===== src/rtl/regfile_arb_pkg.sv =====
// Shared types and constants for the two-requester register-file arbiter.
// Requester 0 is the core, requester 1 is the debug port.
package regfile_arb_pkg;

  localparam int NUM_REQ = 2;
  localparam int DATA_W  = 8;
  localparam int ADDR_W  = 2;

  localparam logic REQ_CORE  = 1'b0;
  localparam logic REQ_DEBUG = 1'b1;

  typedef enum logic [1:0] {
    INIT,
    IDLE,
    RD_WAIT,
    RSP
  } state_e;

  typedef enum logic {
    OP_READ,
    OP_WRITE
  } op_e;

endpackage


===== src/rtl/rr_arb2.sv =====
// Two-way grant selector with a last-granted pointer (core wins first after reset).
// With RFARB_DEBUG_PRIO_EN defined the debug requester always wins and the pointer is unused.
module rr_arb2
  import regfile_arb_pkg::*;
(
  input  logic               clk,
  input  logic               async_rst_n,
  input  logic [NUM_REQ-1:0] req,
  input  logic               en,
  output logic               gnt_idx
);

`ifdef RFARB_DEBUG_PRIO_EN
  assign gnt_idx = req[REQ_DEBUG] ? REQ_DEBUG : REQ_CORE;
`else
  logic last_q;

  always_comb begin
    gnt_idx = req[REQ_DEBUG] ? REQ_DEBUG : REQ_CORE;
    if (&req) gnt_idx = ~last_q;
  end

  // Starting as "debug last" makes the core win the first contended grant.
  always_ff @(posedge clk or negedge async_rst_n) begin
    if (!async_rst_n) begin
      last_q <= REQ_DEBUG;
    end else if (en) begin
      last_q <= gnt_idx;
    end
  end
`endif

endmodule


===== src/rtl/regfile_arbiter.sv =====
// Serialises core and debug accesses onto a 4x8 register file, one transaction at a time.
// Build option RFARB_DEBUG_PRIO_EN (in rr_arb2) switches round-robin to fixed debug priority.
//
// state   | meaning
// INIT    | pulse rf_sync_rst for one cycle after reset
// IDLE    | grant a requester and drive the register file
// RD_WAIT | register file output valid; capture read data
// RSP     | present response to the granted requester until accepted
module regfile_arbiter
  import regfile_arb_pkg::*;
(
  input  logic                           clk,
  input  logic                           async_rst_n,
  input  logic [NUM_REQ-1:0]             req_valid,
  output logic [NUM_REQ-1:0]             req_ready,
  input  logic [NUM_REQ-1:0]             req_we,
  input  logic [NUM_REQ-1:0][ADDR_W-1:0] req_addr_a,
  input  logic [NUM_REQ-1:0][ADDR_W-1:0] req_addr_b,
  input  logic [NUM_REQ-1:0][DATA_W-1:0] req_wdata,
  output logic [NUM_REQ-1:0]             rsp_valid,
  input  logic [NUM_REQ-1:0]             rsp_ready,
  output logic [DATA_W-1:0]              rsp_data_a,
  output logic [DATA_W-1:0]              rsp_data_b,
  output logic                           rf_sync_rst,
  output logic                           rf_read_en_a,
  output logic                           rf_read_en_b,
  output logic                           rf_write_en,
  output logic [ADDR_W-1:0]              rf_addr_read_a,
  output logic [ADDR_W-1:0]              rf_addr_read_b,
  output logic [ADDR_W-1:0]              rf_addr_write,
  output logic [DATA_W-1:0]              rf_data_in,
  input  logic [DATA_W-1:0]              rf_data_out_a,
  input  logic [DATA_W-1:0]              rf_data_out_b
);

  state_e            state_q, state_d;
  logic              gnt_q;
  op_e               op_q;
  logic [DATA_W-1:0] rsp_data_a_q, rsp_data_b_q;
  logic              grant_en;
  logic              gnt_idx;

  assign grant_en = (state_q == IDLE) && (|req_valid);

  rr_arb2 u_rr_arb2 (
    .clk         (clk),
    .async_rst_n (async_rst_n),
    .req         (req_valid),
    .en          (grant_en),
    .gnt_idx     (gnt_idx)
  );

  always_comb begin
    state_d        = state_q;
    req_ready      = '0;
    rsp_valid      = '0;
    rf_sync_rst    = 1'b0;
    rf_read_en_a   = 1'b0;
    rf_read_en_b   = 1'b0;
    rf_write_en    = 1'b0;
    rf_addr_read_a = '0;
    rf_addr_read_b = '0;
    rf_addr_write  = '0;
    rf_data_in     = '0;
    case (state_q)
      INIT: begin
        rf_sync_rst = 1'b1;
        state_d     = IDLE;
      end
      IDLE: begin
        if (grant_en) begin
          req_ready[gnt_idx] = 1'b1;
          if (req_we[gnt_idx]) begin
            rf_write_en   = 1'b1;
            rf_addr_write = req_addr_a[gnt_idx];
            rf_data_in    = req_wdata[gnt_idx];
            state_d       = RSP;
          end else begin
            rf_read_en_a   = 1'b1;
            rf_read_en_b   = 1'b1;
            rf_addr_read_a = req_addr_a[gnt_idx];
            rf_addr_read_b = req_addr_b[gnt_idx];
            state_d        = RD_WAIT;
          end
        end
      end
      RD_WAIT: state_d = RSP;
      RSP: begin
        rsp_valid[gnt_q] = 1'b1;
        if (rsp_ready[gnt_q]) state_d = IDLE;
      end
      default: state_d = INIT;
    endcase
  end

  always_ff @(posedge clk or negedge async_rst_n) begin
    if (!async_rst_n) begin
      state_q      <= INIT;
      gnt_q        <= REQ_CORE;
      op_q         <= OP_READ;
      rsp_data_a_q <= '0;
      rsp_data_b_q <= '0;
    end else begin
      state_q <= state_d;
      if (grant_en) begin
        gnt_q <= gnt_idx;
        op_q  <= req_we[gnt_idx] ? OP_WRITE : OP_READ;
        // Writes return zero data so a stale read result never leaks out.
        if (req_we[gnt_idx]) begin
          rsp_data_a_q <= '0;
          rsp_data_b_q <= '0;
        end
      end
      if ((state_q == RD_WAIT) && (op_q == OP_READ)) begin
        rsp_data_a_q <= rf_data_out_a;
        rsp_data_b_q <= rf_data_out_b;
      end
    end
  end

  assign rsp_data_a = rsp_data_a_q;
  assign rsp_data_b = rsp_data_b_q;

endmodule


===== config.mk =====
export PLATFORM = asap7
export DESIGN_NAME = regfile_arbiter
export DESIGN_NICKNAME = d
export VERILOG_FILES = /design/src/rtl/regfile_arb_pkg.sv /design/src/rtl/rr_arb2.sv /design/src/rtl/regfile_arbiter.sv
export SDC_FILE = /design/constraint.sdc
export NUM_CORES = 1
export LEC_CHECK = 0
export BUFFER_PORTS_ARGS = -buffer_cell BUFx2_ASAP7_75t_R
export CAP_MARGIN = 5
export CORE_MARGIN = 2.5
export CORE_UTILIZATION = 51
export CORNER = TC
export CTS_CLUSTER_DIAMETER = 15
export DETAILED_ROUTE_END_ITERATION = 8
export PLACE_DENSITY = 0.95
export SLEW_MARGIN = 20
export SYNTH_ARGS = -nofsm -noshare
export SYNTH_HDL_FRONTEND = slang
export SYNTH_SLANG_ARGS = --single-unit

===== constraint.sdc =====
# times in ps, capacitances in fF
create_clock -name clk -period 510 [get_ports clk]
set_input_delay 25.5 -clock clk [delete_from_list [all_inputs] [get_ports clk]]
set_output_delay 25.5 -clock clk [all_outputs]
set_load 1 [all_outputs]

==> results of run 1 <==
==> critical path, cell delays in order (launching register included) <==
cell         delay, ps
DFFASRHQNx1         88
OAI21x1             60
AOI21x1             67
OA211x2             70
BUFx2               22
==> metal layers <==
| metal | track usage [%] | vias to the layer above | part of all wire [%] |
|---|---|---|---|
| M5 | 4.18 | 0 | 12 |
| M6 | 0 | 0 | 0 |
| M1 | - | 735 | - |
| M2 | 8.94 | 915 | 29 |
| M7 | 0 | - | 0 |
| M3 | 10.1 | 136 | 43 |
| M4 | 4.39 | 50 | 17 |
==> flip-flops by register name (all words and copies together), names as in the netlist <==
| register | cells |
|---|---|
| state_q | 2 |
| gnt_q | 1 |
| op_q | 1 |
| rsp_data_b | 8 |
| rsp_data_a | 8 |
| u_rr_arb2.last_q | 1 |
==> logic make-up (layout without fill, tap and decap cells) <==
family	after synthesis	count (layout)	synth area share (%)
flip-flops	21	21	37.5
other	1	21	0.206
buffers and inverters	35	115	10.6
AND/OR/NAND/NOR	72	72	29.7
AO/OA/AOI/OAI	42	42	21.9
==> how the worst max path moves through the flow <==
stage                                 from           endpoint  slack, ps  cells past startpoint
after floorplan                 state_q[0]       rf_read_en_b        271                      6
after global placement    u_rr_arb2.last_q  rf_addr_read_b[1]        191                      4
after detailed placement  u_rr_arb2.last_q  rf_addr_read_b[1]        188                      4
after CTS                 u_rr_arb2.last_q  rf_addr_read_b[1]        127                      4
after global routing      u_rr_arb2.last_q  rf_addr_read_b[1]        112                      4
final                     u_rr_arb2.last_q  rf_addr_read_b[1]        128                      4
==> stage by stage <==
step	hold slack, ps	instances	util, %	setup slack (ps)	cell area (um^2)
after floorplan	-1.17	191	-	271	22.1
after global placement	41.4	309	71.7	191	28.4
after detailed placement	41.9	309	71.7	188	28.4
after CTS	3.94	317	73.2	127	29.0
after global routing	2.02	317	73.2	112	29.0
final	6.55	317	73.2	128	29.0
==> power by group through the flow <==
stage                     sequential (mW)  combinational (mW)  clock [mW]
after CTS                           0.101               0.160      0.0231
final                               0.101               0.157      0.0227
after floorplan                     0.101               0.115           0
after global routing                0.103               0.167      0.0251
after global placement              0.102               0.157           0
after detailed placement            0.103               0.158           0
==> synth_stat cells <==
| cell | n |
|---|---|
| TIEHIx1 | 1 |
| OAI21x1 | 1 |
| DFFASRHQNx1 | 21 |
| INVx1 | 20 |
| OR3x1 | 2 |
| AND3x1 | 6 |
| NAND2x1 | 19 |
| OR2x2 | 16 |
| AND2x2 | 26 |
| AOI21x1 | 2 |
| OA211x2 | 29 |
| BUFx2 | 7 |
| BUFx6f | 4 |
| NOR2x1 | 2 |
| OA21x2 | 3 |
| BUFx3 | 2 |
| INVx2 | 2 |
| OR3x2 | 1 |
| AO21x1 | 7 |
==> final cells by class <==
type	count	area share (%)
multi-input cells	114	37.8
flip-flops and latches	21	27.5
repair buffers	89	22.4
well taps	46	4.63
inverters	22	3.42
tie cells	21	3.17
clock buffers	3	0.755
clock inverters	1	0.302
==> key figures, run 1 <==
Outcome
  • Status: completed

Clock tree
  • Bufs on Longest Clock Path: 2
  • Worst-skew pair later-pin latency: 48 ps
  • Number of buffers created by CTS: 3
  • # hold bufs at CTS: 4
  • Postcts setup bufs: 0
  • TritonCTS clock tree: done
  • Root Driver: BUFx2
  • H-tree Lvls: 1
  • Clk slew on worst S/H paths: 38 ps
  • CTS sink cnt: 21
  • # resized after CTS: 0

Power
  • Clock Power Share: 8.1%
  • Comb pwr share: 55.9%
  • Max IR drop VDD: 2950 uV
  • P_leak: 23.1 nW
  • Switching power total: 0.106 mW
  • Switch share: 37.7%
  • Seq pwr share: 36.0%
  • Pint: 0.175 mW
  • Power per cell area: 9700 nW/um^2
  • Final Total Pwr: 0.281 mW

Routing
  • Overall routed net length: 610 um
  • DRC: 0
  • WL M3: 262 um
  • Pre-antenna DRT Iters: 3
  • Wire length on M4: 101 um
  • Wire length per cell: 1.92 um
  • M2 Wirelength: 175 um
  • Vias: 1836
  • DR vias/cell: 5.79
  • DRT iter0 DRCs: 80
  • Routed Antenna Nets: 0

Critical path
  • R2R Setup Slk: 228 ps
  • Critical Path End Type: primary output
  • CP startpoint kind: flop
  • Req. time, crit path: 485 ps
  • R2r endpoint: rsp_data_a[1]
  • Worst r2r path cells: 3
  • CP max FO: 22
  • Critical path class: reg -> out
  • Worst R2R Start: u_rr_arb2.last_q
  • Crit path DAT: 356 ps

Global route
  • GRT Util Overall: 5.54%
  • Total grt overflow: 0
  • Global-route wire length before repair: 938 um
  • Vias in the first global route: 1835
  • Largest net degree at the start of global routing: 33

Synth
  • Post-synthesis sequential area ratio: 37.5%
  • Synth top area cells: DFFASRHQNx1, OA211x2, AND2x2
  • Syn_area_per_cell: 0.124 um^2
  • Synth cell types: 19
  • Ys Warns: 1
  • Largest area contributor in the netlist: DFFASRHQNx1
  • Yosys reg bits: 21
  • Top cell type's share of synthesized area: 37.5%
  • Post-synthesis cell area: 21.2 um^2
  • Cells after Synth: 171

Final layout
  • Area occupied by multi-input gates: 11.0 um^2
  • Commonest cells after routing, fill and taps aside: BUFx2, OA211x2, AND2x2
  • Antenna Cells: 0
  • Layout overhead on the synthesized area: 36.5%
  • Storage cell area: 7.96 um^2
  • Share of layout cells above drive strength 1: 62.7%
  • Layout fillers: 222
  • Final nets: 320
  • Commonest non-fill, non-tap cell in the layout: BUFx2

Place
  • Placer Congestion: 0.508
  • DP HPWL: 519 um
  • Port Buffers: 85

Floorplanning
  • Overall die width: 11.5 um
  • Core area: 39.6 um^2
  • Die height: 11.5 um
  • Initial core utilization: 53.6%
  • # IOs: 86
  • Full die area: 131 um^2
  • # rows: 23

Worst hold path
  • Hold Path Depth: 3
  • Worst min path class: in -> reg
  • Hold endpoint: u_rr_arb2.last_q
  • Hold path start: req_valid[0]

STA
  • F_max: 2620 MHz
  • Sum Neg Setup Slack: 0 ps
  • Final min period: 382 ps
  • Fin. Hold Viols: 0
  • Fin crit share: 74.8%
  • Final setup vio count: 0
  • Max-slew violation count: 0
  • Actual slew at the worst max-slew pin: 143 ps
  • Max_slew headroom: 55.2%
  • RSZ-0062 raised after global routing: false
  • Skew final: 4.32 ps

Flow run
  • Max-cap violations: 0
No activity file was read; power rests on OpenSTA's default activity.
==> inputs of run 2 (changes only) <==
--- a/config.mk
+++ b/config.mk
@@ -8,11 +8,11 @@
 export BUFFER_PORTS_ARGS = -buffer_cell BUFx2_ASAP7_75t_R
 export CAP_MARGIN = 5
 export CORE_MARGIN = 2.5
-export CORE_UTILIZATION = 51
+export CORE_UTILIZATION = 47
 export CORNER = TC
 export CTS_CLUSTER_DIAMETER = 15
 export DETAILED_ROUTE_END_ITERATION = 8
-export PLACE_DENSITY = 0.95
+export PLACE_DENSITY = 0.92
 export SLEW_MARGIN = 20
 export SYNTH_ARGS = -nofsm -noshare
 export SYNTH_HDL_FRONTEND = slang
==> constraint.sdc (replaced) <==
# times in ps, capacitances in fF
create_clock -name clk -period 370 [get_ports clk]
set_input_delay 18.5 -clock clk [delete_from_list [all_inputs] [get_ports clk]]
set_output_delay 18.5 -clock clk [all_outputs]
set_load 1 [all_outputs]
==> run 2 against run 1 <==
Power up 38%. Cell area up 0.75%. Global-route usage down 0.35 points. Critical endpoint is now rf_addr_read_a[1]. Cell count up 1.3%. First-iteration DRC count up 2.5%. Critical path depth up 1. Sequential power up 39%. Largest power group unchanged.
==> key figures, run 2 (synthesis results as in run 1) <==
Outcome
  • Status: completed

Clock tree
  • TritonCTS clock tree: done
  • Root Driver: BUFx2
  • # hold bufs at CTS: 4
  • Clk slew on worst S/H paths: 34 ps
  • Bufs on Longest Clock Path: 2
  • # resized after CTS: 0
  • Postcts setup bufs: 0
  • Number of buffers created by CTS: 3
  • CTS sink cnt: 21
  • Worst-skew pair later-pin latency: 46 ps
  • H-tree Lvls: 1

Flow run
  • Max-cap violations: 0

STA
  • Final min period: 329 ps
  • Fin crit share: 89.0%
  • Skew final: 3.84 ps
  • Fin. Hold Viols: 0
  • Sum Neg Setup Slack: 0 ps
  • F_max: 3040 MHz
  • RSZ-0062 raised after global routing: false
  • Max-slew violation count: 0
  • Max_slew headroom: 56.1%
  • Actual slew at the worst max-slew pin: 141 ps
  • Final setup vio count: 0

Floorplanning
  • Die height: 11.7 um
  • Core area: 43.0 um^2
  • Initial core utilization: 49.3%
  • Full die area: 137 um^2
  • Overall die width: 11.7 um
  • # IOs: 86
  • # rows: 24

Global route
  • Largest net degree at the start of global routing: 33
  • Global-route wire length before repair: 897 um
  • GRT Util Overall: 5.19%
  • Vias in the first global route: 1766
  • Total grt overflow: 0

Critical path
  • CP max FO: 12
  • CP startpoint kind: flop
  • Crit. Startpoint: u_rr_arb2.last_q
  • R2r endpoint: rsp_data_a[7]
  • Critical Path End Type: primary output
  • Req. time, crit path: 352 ps
  • Crit path DAT: 311 ps
  • Critical path class: reg -> out
  • Crit path to: rf_addr_read_a[1]
  • R2R Setup Slk: 100 ps
  • Worst r2r path cells: 4
  • Worst R2R Start: state_q[0]

Power
  • P_leak: 23.3 nW
  • Power per cell area: 13300 nW/um^2
  • Max IR drop VDD: 2610 uV

Final layout
  • Share of layout cells above drive strength 1: 63.0%
  • Commonest non-fill, non-tap cell in the layout: BUFx2
  • Area occupied by multi-input gates: 11.0 um^2
  • Fin cells: 321
  • Layout fillers: 240
  • Storage cell area: 7.96 um^2
  • Layout overhead on the synthesized area: 37.5%
  • Antenna Cells: 0
  • Final nets: 322
  • Commonest cells after routing, fill and taps aside: BUFx2, OA211x2, AND2x2

Routing
  • Wire length per cell: 1.89 um
  • Pre-antenna DRT Iters: 3
  • DRC: 0
  • Routed Antenna Nets: 0
  • DR vias/cell: 5.81
  • DRT iter0 DRCs: 82
  • Vias: 1865
  • Overall routed net length: 607 um

Place
  • Post-Place Cells: 313
  • Port Buffers: 85
  • DP HPWL: 504 um
  • Placer Congestion: 0.527

Worst hold path
  • Worst min path class: in -> async
run 2: cell types whose count changed in the layout (fill, tap and decap cells not counted), sizes merged:
cell / before / now
BUF: 92 / 95
INV: 23 / 22
run 2: worst max-delay path, stage by stage, from the launching register on:
cell	delay, ps
DFFASRHQNx1	88
OA211x2	44
AOI21x1	43
BUFx3	41
AND3x1	27
BUFx2	20
run 2: worst min path at each step:
stage           startpoint          endpoint  slack [ps]  depth (start not counted)
2_1_floorplan  async_rst_n  u_rr_arb2.last_q          -8                          0
3_3_place_gp   async_rst_n     rsp_data_a[7]          35                          1
3_5_place_dp   async_rst_n     rsp_data_a[7]          35                          1
4_1_cts        async_rst_n  u_rr_arb2.last_q           1                          4
5_1_grt        async_rst_n  u_rr_arb2.last_q           1                          4
6_report       async_rst_n  u_rr_arb2.last_q           2                          4
run 2: final cells by class:
class	instances	share of cell area (%)
multi-input cells	114	37.6
flip-flops and latches	21	27.3
repair buffers	91	22.8
well taps	48	4.80
inverters	22	3.40
tie cells	21	3.15
clock buffers	4	0.999
run 2: report_power, final:
part	switching, mW	internal [mW]
Sequential	0.0296	0.111
Combinational	0.0952	0.122
Clock	0.0195	0.0111
Total	0.144	0.244
run 2: per-stage QoR:
stage	power, mW	hold slack [ps]	setup WS [ps]	area, um^2	utilization (%)
floorplan	0.297	-8.17	138	22.1	-
global placement	0.359	35.0	100	28.6	66.5
detailed placement	0.361	35.4	97.2	28.6	66.5
CTS	0.392	1.27	38.1	29.2	67.8
global route	0.407	1.43	26.1	29.2	67.8
finish	0.388	1.52	40.8	29.2	67.8
run 2: layer usage:
metal	wire length, um	track usage [%]	up-vias
M3	239	8.94	136
M7	0	0	-
M5	100	5.05	0
M1	-	-	739
M2	179	8.66	933
M6	0	0	0
M4	88	3.36	57
==> inputs of run 3 (changes only) <==
--- a/config.mk
+++ b/config.mk
@@ -7,6 +7,7 @@
 export LEC_CHECK = 0
 export BUFFER_PORTS_ARGS = -buffer_cell BUFx2_ASAP7_75t_R
 export CAP_MARGIN = 5
+export CORE_ASPECT_RATIO = 1.25
 export CORE_MARGIN = 2.5
 export CORE_UTILIZATION = 47
 export CORNER = TC
==> run 3 against run 2 <==
Power fell by 0.30%. Via count fell by 2.9%. Combinational power barely moved. Critical endpoint unchanged.
==> key figures, run 3 (synthesis results as in run 1) <==
Final layout
  • Storage cell area: 7.96 um^2
  • Share of layout cells above drive strength 1: 63.1%
  • Layout fillers: 276
  • Final nets: 323
  • Antenna Cells: 0
  • Commonest cells after routing, fill and taps aside: BUFx2, OA211x2, AND2x2
  • Final Cell Area: 29.4 um^2
  • Commonest non-fill, non-tap cell in the layout: BUFx2
  • Area occupied by multi-input gates: 11.0 um^2
  • Layout overhead on the synthesized area: 38.6%

Global route
  • Total grt overflow: 0
  • Global-route wire length before repair: 921 um
  • Vias in the first global route: 1824
  • Largest net degree at the start of global routing: 33
  • GRT Util Overall: 5.31%

Critical path
  • Critical Path End Type: primary output
  • CP startpoint kind: flop
  • Critical path class: reg -> out
  • Worst r2r path cells: 3
  • Req. time, crit path: 352 ps
  • Crit path DAT: 318 ps
  • CP max FO: 22

Floorplanning
  • Full die area: 138 um^2
  • # rows: 27
  • Core area: 43.3 um^2
  • Die height: 12.5 um
  • # IOs: 86
  • Overall die width: 11.0 um
  • Initial core utilization: 49.0%

Routing
  • Max Used Layer: M5
  • DR vias/cell: 5.52
  • DRC: 0
  • Overall routed net length: 613 um
  • Wire length per cell: 1.87 um
  • Wire length on M4: 120 um
  • Vias: 1811
  • WL M3: 248 um
  • M2 Wirelength: 174 um
  • Routed Antenna Nets: 0
  • Pre-antenna DRT Iters: 4
  • DRT iter0 DRCs: 34

Worst hold path
  • Worst min path class: in -> reg
  • Hold Path Depth: 4

Clock tree
  • Number of buffers created by CTS: 3
  • CTS sink cnt: 21
  • TritonCTS clock tree: done
  • Root Driver: BUFx2
  • H-tree Lvls: 1
  • Worst-skew pair later-pin latency: 46 ps
  • Clk slew on worst S/H paths: 35 ps
  • # resized after CTS: 0
  • Bufs on Longest Clock Path: 2

Place
  • DP HPWL: 517 um
  • Placer Congestion: 0.509
  • Port Buffers: 85
  • Cell Area, Placed: 28.7 um^2

Outcome
  • Status: completed

STA
  • Fin. Hold Viols: 0
  • Sum Neg Setup Slack: 0 ps
  • Final min period: 337 ps
  • Max_slew headroom: 54.4%
  • Max-slew violation count: 0
  • Final setup vio count: 0
  • Skew final: 4.37 ps
  • Fin crit share: 91.0%
  • Actual slew at the worst max-slew pin: 146 ps
  • F_max: 2970 MHz
  • RSZ-0062 raised after global routing: false

Power
  • Power per cell area: 13200 nW/um^2
  • P_leak: 23.3 nW
  • Max IR drop VDD: 2730 uV

Flow run
  • Max-cap violations: 0
run 3: changes by cell type in the layout (fill, tap and decap cells not counted), sizes merged:
cell  previous run  this run
BUF             95        96
run 3: timing repair:
action	4_1_cts	5_1_grt
hold buffers	5	1
endpoints found under the setup margin	0	0
setup buffers	0	0
hold endpoints to repair	21	1
run 3: path summary, 6_finish.rpt:
kind | slack (ps) | start | to
max in group asynchronous | 300 | async_rst_n | rsp_data_b[1]
max | 33 | u_rr_arb2.last_q | rf_addr_read_a[1]
max reg2reg | 94 | u_rr_arb2.last_q | rsp_data_b[1]
min | 5 | rsp_ready[1] | state_q[1]
min in group asynchronous | 19 | async_rst_n | u_rr_arb2.last_q
min reg2reg | 70 | op_q | op_q
run 3: layer usage:
layer	up-vias	track usage, %
M1	741	-
M2	902	8.26
M3	129	9.40
M4	39	5.25
M5	0	3.73
M6	0	0
M7	-	0
run 3: critical path, cell delays in order (launching register included):
cell	delay, ps
DFFASRHQNx1	88
OA211x2	45
AOI21x1	68
AND3x1	43
BUFx2	21
run 3: cell type report:
cell class / instances / share of cell area (%)
tap: 54 / 5.35
multi-input combinational: 114 / 37.3
inverter: 22 / 3.37
tie: 21 / 3.12
sequential: 21 / 27.1
clock buffer: 4 / 0.991
timing repair buffer: 92 / 22.8
run 3: stage by stage:
step	setup slack, ps	total power, mW	util, %	instances	hold WS (ps)
2_1_floorplan	138	0.297	-	191	-8.17
3_3_place_gp	101	0.358	66.3	318	34.8
3_5_place_dp	95.7	0.361	66.3	318	34.9
4_1_cts	35.6	0.392	67.8	327	0.424
5_1_grt	21.3	0.407	67.9	328	4.61
6_report	33.4	0.387	67.9	328	5.01
run 3: power by group:
part	internal (mW)	total (mW)	switching, mW
clock	0.0111	0.0304	0.0193
combinational	0.122	0.217	0.0945
sequential	0.111	0.140	0.0297
total	0.244	0.387	0.143
